## src/rtl/param_cpu.sv

```systemverilog
// param_cpu: multi-cycle accumulator-style CPU core.
// A host loads the program memory while the core is idle or halted, pulses
// start, and then watches out_data/out_valid and the debug register port.
// Each instruction takes exactly three cycles: FETCH, DECODE, EXEC.
module param_cpu #(
   parameter int  DATA_W = 8,
   parameter int  NREGS  = 4,
   parameter int  PC_W   = 4,
   localparam int RW     = $clog2(NREGS),
   localparam int IW     = 4 + 2 * RW + DATA_W
) (
   input  logic              clk,
   input  logic              reset,
   input  logic              start,
   input  logic              prog_we,
   input  logic [PC_W-1:0]   prog_addr,
   input  logic [IW-1:0]     prog_data,
   input  logic [RW-1:0]     dbg_sel,
   output logic [DATA_W-1:0] dbg_data,
   output logic [PC_W-1:0]   pc,
   output logic              busy,
   output logic              halted,
   output logic              flag_z,
   output logic              flag_c,
   output logic [DATA_W-1:0] out_data,
   output logic              out_valid
);

   typedef enum logic [2:0] {
      S_IDLE   = 3'd0,
      S_FETCH  = 3'd1,
      S_DECODE = 3'd2,
      S_EXEC   = 3'd3,
      S_HALT   = 3'd4
   } state_t;

   state_t            state_q;
   logic [IW-1:0]     mem_q [2**PC_W];
   logic [IW-1:0]     ir_q;
   logic [DATA_W-1:0] regs_q [NREGS];
   logic [PC_W-1:0]   pc_q;
   logic              flag_z_q;
   logic              flag_c_q;
   logic [DATA_W-1:0] out_data_q;
   logic              out_valid_q;
   logic              busy_q;
   logic              halted_q;

   // Instruction fields of the latched word: {op, rd, rs, imm}
   logic [3:0]        op;
   logic [RW-1:0]     rd_idx;
   logic [RW-1:0]     rs_idx;
   logic [DATA_W-1:0] imm;
   logic [DATA_W-1:0] rd_val;
   logic [DATA_W-1:0] rs_val;
   logic              loadable;

   logic [DATA_W-1:0] alu_res_d;
   logic              alu_c_d;
   logic              reg_wr_d;
   logic              flag_wr_d;
   logic [PC_W-1:0]   pc_next_d;
   logic [PC_W-1:0]   pc_inc;

   assign op       = ir_q[IW-1 -: 4];
   assign rd_idx   = ir_q[IW-5 -: RW];
   assign rs_idx   = ir_q[IW-5-RW -: RW];
   assign imm      = ir_q[DATA_W-1:0];
   assign rd_val   = regs_q[rd_idx];
   assign rs_val   = regs_q[rs_idx];
   assign pc_inc   = pc_q + PC_W'(1);
   // Program loads and start are only honoured when nothing is executing
   assign loadable = (state_q == S_IDLE) || (state_q == S_HALT);

   assign dbg_data  = regs_q[dbg_sel];
   assign pc        = pc_q;
   assign busy      = busy_q;
   assign halted    = halted_q;
   assign flag_z    = flag_z_q;
   assign flag_c    = flag_c_q;
   assign out_data  = out_data_q;
   assign out_valid = out_valid_q;

   // Program memory write port; contents are deliberately not reset
   always_ff @(posedge clk) begin
      if (prog_we && loadable && !reset) begin
         mem_q[prog_addr] <= prog_data;
      end
   end

   // ALU, flag generation and next-pc selection for the instruction in EXEC
   always_comb begin
      alu_res_d = rd_val;
      alu_c_d   = 1'b0;
      reg_wr_d  = 1'b0;
      flag_wr_d = 1'b0;
      pc_next_d = pc_inc;
      case (op)
         4'h1: begin
            alu_res_d = imm;
            reg_wr_d  = 1'b1;
         end
         4'h2: begin
            alu_res_d = rs_val;
            reg_wr_d  = 1'b1;
         end
         4'h3: begin
            {alu_c_d, alu_res_d} = {1'b0, rd_val} + {1'b0, rs_val};
            reg_wr_d  = 1'b1;
            flag_wr_d = 1'b1;
         end
         4'h4: begin
            // The extra top bit of the difference is the unsigned borrow
            {alu_c_d, alu_res_d} = {1'b0, rd_val} - {1'b0, rs_val};
            reg_wr_d  = 1'b1;
            flag_wr_d = 1'b1;
         end
         4'h5: begin
            alu_res_d = rd_val & rs_val;
            reg_wr_d  = 1'b1;
            flag_wr_d = 1'b1;
         end
         4'h6: begin
            alu_res_d = rd_val | rs_val;
            reg_wr_d  = 1'b1;
            flag_wr_d = 1'b1;
         end
         4'h7: begin
            alu_res_d = rd_val ^ rs_val;
            reg_wr_d  = 1'b1;
            flag_wr_d = 1'b1;
         end
         4'h8: begin
            alu_res_d = {rd_val[DATA_W-2:0], 1'b0};
            alu_c_d   = rd_val[DATA_W-1];
            reg_wr_d  = 1'b1;
            flag_wr_d = 1'b1;
         end
         4'h9: begin
            alu_res_d = {1'b0, rd_val[DATA_W-1:1]};
            alu_c_d   = rd_val[0];
            reg_wr_d  = 1'b1;
            flag_wr_d = 1'b1;
         end
         4'hA: begin
            pc_next_d = imm[PC_W-1:0];
         end
         4'hB: begin
            if (flag_z_q) begin
               pc_next_d = imm[PC_W-1:0];
            end else begin
               pc_next_d = pc_inc;
            end
         end
         4'hC: begin
            if (flag_c_q) begin
               pc_next_d = imm[PC_W-1:0];
            end else begin
               pc_next_d = pc_inc;
            end
         end
         default: begin
            // NOP, OUT, HALT and the reserved opcode only advance pc
            pc_next_d = pc_inc;
         end
      endcase
   end

   // Control FSM, register file, flags and output port state
   always_ff @(posedge clk) begin
      if (reset) begin
         state_q     <= S_IDLE;
         ir_q        <= {IW{1'b0}};
         pc_q        <= {PC_W{1'b0}};
         flag_z_q    <= 1'b0;
         flag_c_q    <= 1'b0;
         out_data_q  <= {DATA_W{1'b0}};
         out_valid_q <= 1'b0;
         busy_q      <= 1'b0;
         halted_q    <= 1'b0;
         for (int i = 0; i < NREGS; i++) begin
            regs_q[i] <= {DATA_W{1'b0}};
         end
      end else begin
         out_valid_q <= 1'b0;
         case (state_q)
            S_IDLE, S_HALT: begin
               if (start) begin
                  state_q  <= S_FETCH;
                  pc_q     <= {PC_W{1'b0}};
                  flag_z_q <= 1'b0;
                  flag_c_q <= 1'b0;
                  busy_q   <= 1'b1;
                  halted_q <= 1'b0;
               end
            end
            S_FETCH: begin
               ir_q    <= mem_q[pc_q];
               state_q <= S_DECODE;
            end
            S_DECODE: begin
               state_q <= S_EXEC;
            end
            S_EXEC: begin
               pc_q <= pc_next_d;
               if (reg_wr_d) begin
                  regs_q[rd_idx] <= alu_res_d;
               end
               if (flag_wr_d) begin
                  flag_z_q <= (alu_res_d == {DATA_W{1'b0}});
                  flag_c_q <= alu_c_d;
               end
               if (op == 4'hD) begin
                  out_data_q  <= rs_val;
                  out_valid_q <= 1'b1;
               end
               if (op == 4'hE) begin
                  state_q  <= S_HALT;
                  busy_q   <= 1'b0;
                  halted_q <= 1'b1;
               end else begin
                  state_q <= S_FETCH;
               end
            end
            default: begin
               state_q  <= S_IDLE;
               busy_q   <= 1'b0;
               halted_q <= 1'b0;
            end
         endcase
      end
   end

endmodule

```

## config.mk

```make
export PLATFORM = asap7
export DESIGN_NAME = param_cpu
export DESIGN_NICKNAME = d
export VERILOG_FILES = /design/src/rtl/param_cpu.sv
export SDC_FILE = /design/constraint.sdc
export NUM_CORES = 1
export LEC_CHECK = 0
export BUFFER_PORTS_ARGS = -buffer_cell BUFx2_ASAP7_75t_R
export CORE_MARGIN = 1.2
export CORE_UTILIZATION = 43
export CORNER = BC
export DETAILED_ROUTE_END_ITERATION = 8
export GPL_ROUTABILITY_DRIVEN = 1
export GPL_TIMING_DRIVEN = 0
export PLACE_DENSITY = 0.61
export RECOVER_POWER = 50
export SYNTH_ARGS = -nofsm -noshare
export SYNTH_HDL_FRONTEND = slang
export SYNTH_SLANG_ARGS = --single-unit
```

## constraint.sdc

```tcl
# times in ps, capacitances in fF
create_clock -name clk -period 450 [get_ports clk]
set_input_delay 22.5 -clock clk [delete_from_list [all_inputs] [get_ports clk]]
set_output_delay 22.5 -clock clk [all_outputs]
set_load 2 [all_outputs]
```

# Yosys cells after proc, flatten, opt, wreduce, memory -nomap -nowiden
# Memories as Yosys holds them, arrays and structs flattened. A register that Yosys moved wholly into a read port is not among the register bits.
# Cells that the tools add are included.
[classes]
n_eq_ne = 21
n_addsub = 3
n_reduce_logical = 17
n_bitwise = 5
muxes = 34
[op_table]
columns = ["operator", "n"]
rows = [
  ["8-bit case mux with 9 select lines", 1],
  ["4-bit == test (second input constant)", 7],
  ["1-bit 2-to-1 mux", 18],
  ["4-bit by 3-bit == test with 1-bit output (second input constant)", 4],
  ["4-bit 2-to-1 mux", 3],
  ["3-bit case mux with 4 select lines", 1],
  ["4-bit case mux with 3 select lines", 1],
  ["8-bit by 8-bit adder with 9-bit output", 1],
  ["9-bit OR reduction", 1],
  ["8-bit by 8-bit subtractor with 9-bit output", 1],
  ["8-bit AND", 1],
  ["4-bit by 2-bit == test with 1-bit output (second input constant)", 2],
  ["8-bit zero test", 1],
  ["8-bit 2-to-1 mux", 1],
  ["8-bit OR", 1],
  ["4-bit case mux with 2 select lines", 1],
  ["8-bit OR reduction", 1],
  ["8-bit bitwise XOR", 1],
  ["7-bit OR reduction", 1],
  ["3-bit by 2-bit == test with 1-bit output (second input constant)", 2],
  ["3-bit 2-to-1 mux", 2],
  ["2-bit != test (second input constant)", 3],
  ["1-bit case mux with 3 select lines", 2],
  ["3-bit AND reduction", 2],
  ["15 further kinds", 21],
]
[word_totals]
output_inout_bits = 25
ff_bits = 20
memories = 2
wordCells = 90
in_bits = 26
mem_bits_rw = 288
[mem_list]
columns = ["name", "depth", "word_bits", "rd", "rd_clocked_by_memory_dff", "wr", "line", "source"]
rows = [
  ["mem_q", 16, 16, 1, 1, 1, "38", "logic [IW-1:0] mem_q [2**PC_W];"],
  ["regs_q", 4, 8, 3, 0, 4, "40", "logic [DATA_W-1:0] regs_q [NREGS];"],
]

# Logic depth before layout (Yosys ltp)
# Gate-level depths: netlist of run 1.
[depth]
word_depth = 9
ltp_mapped = 16
depth_no_buf = 14

# Worst setup path before layout of run 1
# Ideal clock, no wire load.
[synth_timing]
path_kind = "register to register"
from = "register ir_q[11] (read register of mem_q)"
to = "memory regs_q[0][7]"
path_slack_ps = 97.6
stages_incl_launch_ff = 15
t_required_ps = 442.3
t_arrival_ps = 344.6
period_less_slack_ps = 352.4
path_cell_list = "DFFHQNx1 > BUFx2 > AND2x2 > AO211x2 > OA211x2 > BUFx2 > FAx1 > INVx1 > MAJx2 > AO221x1 > AND2x2 > AND4x1 > OR4x1 > AO21x1 > OA21x2"
[synth_lines]
columns = ["item", "line", "source"]
rows = [
  ["from (decl)", "39", "logic [IW-1:0] ir_q;"],
  ["to (decl)", "40", ""],
]

==> flow_summary.yaml, run 1 <==
floorplan:
  start_util_pct: 43.62
  row_count: 89
  dieWidth_um: 26.71
  num_io_pins: 51
  core-area_um2: 582.6
  die_y_um: 26.71
  die_area_um2: 713.4
timing:
  finalSetupTns_ps: 0
  final-hold-violation-count: 2
  rsz0062_at_grt: "false"
  finalHoldWorstSlack_ps: -1.780
  worst_slew_pin_slew_ps: 68.48
  finalSetupViolations: 0
  min_period_over_period_pct: 86.77
  max_slew_margin_pct: 78.60
  fin_skew_ps: 13.46
  drv_slew: 0
  fmax_mhz: 2561
  period_needed_ps: 390.5
yosys:
  synth_top_area_share_pct: 37.18
  ys.flop_type: "DFFHQNx1"
  syn_avg_cell_area_um2: 0.1217
  yosysMostFrequentCell: "DFFHQNx1"
  ys_top_cells_by_area: "DFFHQNx1, AO21x1, NOR2x1"
  yosysTopAreaCell: "DFFHQNx1"
  synth-seq-cells: 324
  synth_nets: 2116
  synth_cells: 2088
  yosysUniqueCellTypes: 46
  synth-async-reset-ratio_pct: 0
  syn_area_um2: 254.1
  yosysSeqAreaShare_pct: 37.18
  synth_warnings: 1
  synth_common_cells: "DFFHQNx1, AO21x1, NOR2x1, NAND2x1, INVx1"
finish:
  post-route-util_pct: 47.11
  n_antenna_cell: 0
  n_fill_cell: 3027
  drive_gt1_share_pct: 29.31
  area_delta_synth_final_pct: 8.021
  num-nets-final: 2248
  stdcell_count: 2409
global_routing:
  grt_max_degree: 25
  grtUsageTotal_pct: 10.92
  grt_pass1_vias: 16870
  grt_overflow_total: 0
  grt_pass1_wl_um: 9708
setup_path:
  cpMaxStageDelayCell: "DFFHQNx1"
  cp_top_family: "compound AO/OA/AOI/OAI gates"
  startpoint_type: "flip-flop"
  reg2reg_slack_ps: 60
  rr_startpoint: "ir_q[11]"
  crit_path_cell_trace: "BUFx2 > AND2x2 > AO211x2 > OA211x2 > BUFx2 > FAx1 > INVx1 > MAJx2 > AO221x1 > AND2x2 > AND4x1 > OR4x1 > AO21x1 > OA21x2"
  max_stage_delay_ps: 53
  end_kind: "flip-flop"
  cp.arrival_ps: 456
  crit_fanout: 10
  r2r_cells: 14
  critPathRequiredTime_ps: 515
  r2r-end: "regs_q[1][7]"
  critPathBufInv: 3
  critPathKind: "reg -> reg"
pwr:
  vdd_drop_max_mv: 4.228
  power_leakage_nw: 176.6
  power_mw: 3.964
  power.density_nw_per_um2: 14440
placement:
  portBuffers: 47
  hpwl_um: 4860
  dp.cells: 2313
  gp_congestion: 0.5928
cts:
  cts.clk_slew.worst_paths_ps: 23
  clk_latency_ps: 74
  clock_path_buffers: 3
  root_buffer: "BUFx8"
  cts-htree-levels: 1
  cts_tree: "built"
  cts_buffers: 19
  cts_resized: 0
  cts_sinks: 324
drt:
  vias: 19280
  drtIter0Drc: 476
  wl_m2_um: 2699
  drtAntennaViolNets: 0
  dr.pass1.iters: 4
  drt_wl_total_um: 6658
  drc_errors: 0
  m3WireLength_um: 3089
  routed_via_density: 8.001
  highest_layer: "M6"
  wl_m4_um: 718
  route.detailed.wl_per_inst_um: 2.764
status:
  status: "finished, violations left"
  violations: "negative hold slack"
worst_hold_path:
  min_path_cells: 4
  min_from: "prog_data[5]"
  holdPathEnd: "mem_q[5][5]"
  hp-class: "in -> reg"
flow_run:
  maxCapViolations: 0
cell families (layout without fill, tap and decap cells):
logic type	Yosys count	in the layout	synth area share, %
compound gates	648	648	27.52
xor+xnor	9	9	0.5680
fa+ha+maj	15	15	0.8319
buf+inv	359	502	8.423
flops	324	324	37.18
simple gates	733	733	25.47
through the flow:
| stage | hold WS, ps | area (um2) | setup WS, ps |
|---|---|---|---|
| final | -1.780 | 274.5 | 59.55 |
| after global routing | 1.069 | 274.5 | 48.45 |
| after CTS | 0.1270 | 274.4 | 61.32 |
| after detailed placement | 35.75 | 262.7 | 58.43 |
| after global placement | 35.66 | 262.7 | 60.20 |
| after floorplan | 26.08 | 254.1 | 97.65 |
how the worst max path moves through the flow:
stage,from,end,depth (start not counted)
finish,ir_q[11],regs_q[1][7],14
global route,ir_q[11],regs_q[1][7],14
CTS,ir_q[11],regs_q[1][7],14
detailed placement,ir_q[11],regs_q[0][7],14
global placement,ir_q[11],regs_q[2][7],14
floorplan,ir_q[11],regs_q[0][7],14
layer usage:
layer  GRT usage (%)  vias up
M7                 0        -
M6                 0        0
M5             1.843        2
M4             2.036       98
M3             21.57     1210
M2             27.58    10650
M1                 -     7318
tightest hold or removal path, stage by stage:
cell and delay [ps]:
BUFx2 11, BUFx2 14, BUFx2 20, AO21x1 18
sequential cells by signal, summed over array words and instances (netlist names):
| name | cells |
|---|---|
| state_q | 3 |
| halted | 1 |
| ir_q | 16 |
| mem_q | 256 |
| flag_c | 1 |
| pc | 4 |
| out_data | 8 |
| flag_z | 1 |
| regs_q | 32 |
| busy | 1 |
| out_valid | 1 |
layout make-up:
class / count / area [um2] / area share [%]
Sequential cell: 324 / 94.48 / 34.42
Multi-Input combinational cell: 1405 / 138.2 / 50.36
Tap cell: 178 / 5.190 / 1.891
Inverter: 191 / 8.529 / 3.107
Clock inverter: 8 / 1.035 / 0.3771
Timing Repair Buffer: 111 / 8.092 / 2.948
Buffer: 168 / 12.87 / 4.690
Clock buffer: 24 / 6.065 / 2.210
report_power, final:
group / leakage (nW) / internal (mW) / switching [mW]
registers: 48.1 / 1.59 / 0.235
logic: 122 / 0.724 / 0.617
clock network: 6.59 / 0.387 / 0.407
cells in the final DEF, fill, tap and decap left out, types with 2 or more instances in the layout:
master and n:
INVx5 2, BUFx2 272, AND2x2 43, OAI22x1 8, FAx1 2, AND3x1 58, OA22x2 4, BUFx4f 3
INVx1 186, AOI21x1 9, OR5x1 2, AO221x1 10, NOR2x1 285, DFFHQNx1 324, AO222x2 7, INVx8 2
AND4x1 6, AO32x1 3, BUFx12f 2, OR2x2 34, BUFx16f 16, OAI21x1 41, OR3x1 94, OA221x2 2
INVx3 4, NOR3x1 2, AOI211x1 16, BUFx8 3, NAND2x1 194, AO211x2 14, MAJx2 13, XNOR2x2 8
AO21x1 321, OA21x2 27, OR4x1 13, OA211x2 179, BUFx3 6, INVx2 3
timing repair:
item / 4_1_cts / 5_1_grt
setup buffers: 0 / 0
hold endpoints to repair: 103 / 2
hold buffers: 62 / 2
(Power assumes the default switching activity.)
==> inputs of run 2 (changes only) <==
--- a/config.mk
+++ b/config.mk
@@ -7,12 +7,12 @@
 export LEC_CHECK = 0
 export BUFFER_PORTS_ARGS = -buffer_cell BUFx2_ASAP7_75t_R
 export CORE_MARGIN = 1.2
-export CORE_UTILIZATION = 43
+export CORE_UTILIZATION = 60
 export CORNER = BC
 export DETAILED_ROUTE_END_ITERATION = 8
 export GPL_ROUTABILITY_DRIVEN = 1
 export GPL_TIMING_DRIVEN = 0
-export PLACE_DENSITY = 0.61
+export PLACE_DENSITY = 0.79
 export RECOVER_POWER = 50
 export SYNTH_ARGS = -nofsm -noshare
 export SYNTH_HDL_FRONTEND = slang
==> flow_summary.yaml, run 2 (synthesis gave the netlist of run 1 again) <==
status:
  status: "finished, final reports clean"
placement:
  hpwl_um: 4519
  portBuffers: 47
  dp.cells: 2285
  gp_congestion: 0.6712
floorplan:
  num_io_pins: 51
  die_y_um: 22.98
  die_area_um2: 528.0
  start_util_pct: 61.15
  dieWidth_um: 22.98
  core-area_um2: 415.5
  row_count: 75
finish:
  n_antenna_cell: 0
  top_register: "mem_q"
  post-route-util_pct: 66.66
  final_cell_mix: "DFFHQNx1, AO21x1, BUFx2"
  reg.largest.list: "mem_q (256), regs_q (32), ir_q (16)"
  largest_reg_flops: 256
  stdcell_count: 2427
  final_common_cell: "DFFHQNx1"
  num-nets-final: 2278
  drive_gt1_share_pct: 30.74
  area_delta_synth_final_pct: 9.002
cts:
  cts_setup_buffers: 0
  clk_latency_ps: 75
  cts_buffers: 39
  clock_path_buffers: 3
  root_buffer: "BUFx4"
  cts_sinks: 324
  cts-htree-levels: 2
  cts.clk_slew.worst_paths_ps: 11
  cts_tree: "built"
drt:
  drtAntennaViolNets: 0
  drc_errors: 0
  routed_via_density: 8.071
  vias: 19590
  drtIter0Drc: 518
  drt_wl_total_um: 6323
  dr.pass1.iters: 4
  route.detailed.wl_per_inst_um: 2.605
pwr:
  power.share.clock_pct: 22.3
  power_leakage_nw: 178.6
  p_sw_mw: 1.260
  p_int_mw: 2.838
  power.density_nw_per_um2: 14800
  power_mw: 4.098
  combPwrFrac_pct: 32.9
  switching_share_pct: 30.74
  vdd_drop_max_mv: 5.825
  seqPwrFrac_pct: 44.7
timing:
  rsz0062_at_grt: "false"
  fin_skew_ps: 5.170
  finalHoldWorstSlack_ps: 5.507
  finalSetupTns_ps: 0
  max_slew_margin_pct: 79.20
  worst_slew_pin_slew_ps: 66.57
  finalSetupViolations: 0
  min_period_over_period_pct: 84.99
  final-hold-violation-count: 0
  drv_slew: 0
  period_needed_ps: 382.4
  fmax_mhz: 2615
setup_path:
  startpoint_type: "flip-flop"
  cp.arrival_ps: 453
  crit_fanout: 10
  max_stage_delay_ps: 50
  critPathBufInv: 3
  startpoint: "ir_q[11]"
  cp_top_family: "compound AO/OA/AOI/OAI gates"
  end_kind: "flip-flop"
  critPathRequiredTime_ps: 520
  rr_startpoint: "ir_q[11]"
  cpMaxStageDelayCell: "DFFHQNx1"
  critPathKind: "reg -> reg"
  crit_path_cell_trace: "BUFx2 > AND2x2 > AO211x2 > OA211x2 > BUFx2 > FAx1 > INVx1 > MAJx2 > AO221x1 > AND2x2 > AND4x1 > OR4x1 > AO21x1 > OA21x2"
global_routing:
  grt_pass1_vias: 17240
  grt_pass1_wl_um: 9423
  grt_overflow_total: 0
  grt_max_degree: 12
  grtUsageTotal_pct: 13.93
flow_run:
  maxCapViolations: 0
worst_hold_path:
  hp-class: "in -> reg"
  min_from: "prog_addr[0]"
run 2: changes by cell type in the layout (fill, tap and decap cells not counted), sizes merged:
cell,previous run,this run
BUF,303,354
INV,198,194
CKINVDC,1,0
run 2: path summary, 6_finish.rpt:
path | to | slack [ps] | depth (start not counted)
worst max register to register | regs_q[1][7] | 68 | 14
worst min-delay path | mem_q[11][0] | 6 | 4
worst max-delay path | regs_q[1][7] | 68 | 14
worst min register to register | regs_q[3][3] | 36 | 1
run 2: final cells by class:
| cell class | instances | area [um2] |
|---|---|---|
| inverter | 191 | 8.529 |
| fill | 2227 | 138.5 |
| timing repair buffer | 121 | 8.821 |
| clock inverter | 3 | 0.3353 |
| tap | 150 | 4.374 |
| clock buffer | 65 | 9.346 |
| sequential | 324 | 94.48 |
| buffer | 168 | 12.87 |
| multi-input combinational | 1405 | 138.2 |
run 2: power by group through the flow:
stage	Sequential [mW]	Clock, mW	Combinational [mW]
floorplan	1.84	0	1.15
CTS	1.83	0.916	1.33
global placement	1.86	0	1.28
finish	1.83	0.916	1.35
detailed placement	1.86	0	1.30
global route	1.85	0.950	1.40
run 2: through the flow:
| stage | area (um2) | setup WS (ps) |
|---|---|---|
| floorplan | 254.1 | 97.65 |
| global placement | 261.9 | 72.19 |
| detailed placement | 261.9 | 69.38 |
| CTS | 276.9 | 71.12 |
| global route | 277.0 | 61.47 |
| finish | 277.0 | 67.57 |
run 2: metal layers:
metal  share of wire (%)  vias to the layer above  routed length [um]  track usage [%]
M1                     -                     7394                   -                -
M2                    34                    10530                2175            32.88
M3                    48                     1491                3057            28.09
M4                    14                      174                 901            3.714
M5                   2.8                        2                 178            2.989
M6                     0                        2                   0                0
M7                  0.14                        -                   9           0.1801
run 2: repair_timing:
action,in CTS,in global routing
hold endpoints to repair,145,1
endpoints found under the setup margin,0,0
gates resized for setup,0,0
hold buffers,73,1
run 2: worst register-to-register path, delay by kind of cell (launching register included):
| kind | cells | stage delay (ps) |
|---|---|---|
| adders and majority gates | 2 | 49 |
| DFF | 1 | 50 |
| AOI/OAI and AO/OA | 5 | 122 |
| buffers and inverters | 3 | 66 |
| and+or+nand+nor | 4 | 92 |
==> inputs of run 3 (changes only) <==
--- a/config.mk
+++ b/config.mk
@@ -7,7 +7,7 @@
 export LEC_CHECK = 0
 export BUFFER_PORTS_ARGS = -buffer_cell BUFx2_ASAP7_75t_R
 export CORE_MARGIN = 1.2
-export CORE_UTILIZATION = 60
+export CORE_UTILIZATION = 57
 export CORNER = BC
 export DETAILED_ROUTE_END_ITERATION = 8
 export GPL_ROUTABILITY_DRIVEN = 1
==> constraint.sdc (replaced) <==
# times in ps, capacitances in fF
create_clock -name clk -period 350 [get_ports clk]
set_input_delay 17.5 -clock clk [delete_from_list [all_inputs] [get_ports clk]]
set_output_delay 17.5 -clock clk [all_outputs]
set_load 2 [all_outputs]
==> flow_summary.yaml, run 3 (synthesis gave the netlist of run 1 again) <==
timing:
  max_slew_margin_pct: 78.56
  fin_skew_ps: 6.831
  finalSetupTns_ps: 0
  min_period_over_period_pct: 99.07
  period_needed_ps: 346.8
  fmax_mhz: 2884
  finalSetupViolations: 0
  drv_slew: 0
  worst_slew_pin_slew_ps: 68.62
  final-hold-violation-count: 0
pwr:
  seqPwrFrac_pct: 44.0
  power_leakage_nw: 181.4
  power.share.clock_pct: 22.9
  combPwrFrac_pct: 33.1
  power.density_nw_per_um2: 19150
  p_sw_mw: 1.628
  switching_share_pct: 30.41
  vdd_drop_max_mv: 7.269
  p_int_mw: 3.725
drt:
  drtIter0Drc: 555
  vias: 19650
  route.detailed.wl_per_inst_um: 2.600
  routed_via_density: 8.023
  drc_errors: 0
  drtAntennaViolNets: 0
  drt_wl_total_um: 6367
  dr.pass1.iters: 4
finish:
  drive_gt1_share_pct: 31.46
  top_register: "mem_q"
  largest_reg_flops: 256
  stdcell_count: 2449
  design_area_um2: 279.5
  final_cell_mix: "DFFHQNx1, AO21x1, BUFx2"
  area_delta_synth_final_pct: 9.977
  reg.largest.list: "mem_q (256), regs_q (32), ir_q (16)"
  n_antenna_cell: 0
  final_common_cell: "DFFHQNx1"
  num-nets-final: 2296
global_routing:
  grtUsageTotal_pct: 13.45
  grt_overflow_total: 0
  grt_pass1_vias: 17700
  grt_pass1_wl_um: 9545
  grt_max_degree: 12
worst_hold_path:
  hp-class: "in -> reg"
placement:
  dp.cells: 2289
  hpwl_um: 4558
  portBuffers: 47
  gp_congestion: 0.6532
  placed_area_um2: 262.0
cts:
  clock_path_buffers: 3
  cts_buffers: 39
  cts-htree-levels: 2
  cts_sinks: 324
  root_buffer: "BUFx4"
  clk_latency_ps: 77
  cts_tree: "built"
  cts.clk_slew.worst_paths_ps: 13
setup_path:
  critPathKind: "reg -> reg"
  cp.arrival_ps: 417
  startpoint_type: "flip-flop"
  critPathRequiredTime_ps: 420
  end_kind: "flip-flop"
  crit_fanout: 10
floorplan:
  row_count: 77
  die_area_um2: 552.9
  start_util_pct: 58.04
  dieWidth_um: 23.51
  die_y_um: 23.51
  num_io_pins: 51
  core-area_um2: 437.8
status:
  status: "finished, final reports clean"
flow_run:
  maxCapViolations: 0
[run 3: cell count changes in the layout (fill, tap and decap cells not counted), moves of 2 or more]
cell / previous run / this run
DFFHQNx1: 324 / 322
DFFHQNx2: 0 / 2
BUFx2: 292 / 290
BUFx4f: 9 / 11
INVx6: 2 / 0
BUFx3: 6 / 24
[run 3: worst max-delay path, cell delays in order, from the launching register on]
cell	delay (ps)
DFFHQNx2	50
BUFx12f	18
INVx8	6
BUFx12f	14
AO211x2	18
OA211x2	31
FAx1	21
INVx1	13
MAJx2	25
AO221x1	30
AND2x4	20
AND4x1	13
OR4x1	30
AO21x2	25
OA21x2	20
[run 3: final cells by class]
| cell class | count | area, um2 |
|---|---|---|
| multi-input combinational | 1405 | 138.5 |
| buffer | 166 | 12.82 |
| inverter | 191 | 8.529 |
| clock buffer | 67 | 10.00 |
| tap | 154 | 4.491 |
| sequential | 324 | 94.51 |
| clock inverter | 1 | 0.07290 |
| fill | 2251 | 158.4 |
| timing repair buffer | 141 | 10.53 |
[run 3: worst paths after layout]
kind / from / to / slack, ps / cells after the start
worst max-delay path: ir_q[11] / regs_q[1][7] / 3 / 14
worst min-delay path: prog_data[6] / mem_q[4][6] / 6 / 5
worst min register to register: regs_q[3][5] / regs_q[3][5] / 36 / 1
worst max register to register: ir_q[11] / regs_q[1][7] / 3 / 14
[run 3: repair_timing]
action,in CTS,in global routing
hold endpoints to repair,258,3
setup endpoints to repair,6,6
pin swaps,4,7
setup buffers,8,9
hold buffers,76,1
resized for setup,8,1
[run 3: stage by stage]
step | total power, mW | setup WS, ps | util [%] | hold WS, ps
2_1_floorplan | 3.854 | 2.428 | - | 21.08
3_3_place_gp | 4.041 | -26.18 | 59.85 | 35.58
3_5_place_dp | 4.065 | -29.56 | 59.85 | 35.61
4_1_cts | 5.314 | 0.3093 | 63.61 | 0.6808
5_1_grt | 5.486 | -1.668 | 63.83 | 1.233
6_report | 5.353 | 3.238 | 63.83 | 5.627
[run 3: metal layers]
metal	share of wire (%)	wire length, um	GRT usage, %	vias to the layer above
M4	14	906	3.396	168
M7	0	0	0	-
M6	0.11	7	0	0
M2	34	2194	31.88	10560
M1	-	-	-	7429
M5	2.4	155	2.390	6
M3	49	3103	27.64	1486
[run 3: power by group through the flow]
stage,sequential [mW],clock [mW],combinational [mW]
2_1_floorplan,2.37,0,1.48
3_3_place_gp,2.39,0,1.65
3_5_place_dp,2.40,0,1.67
4_1_cts,2.36,1.22,1.73
5_1_grt,2.38,1.27,1.84
6_report,2.36,1.23,1.77
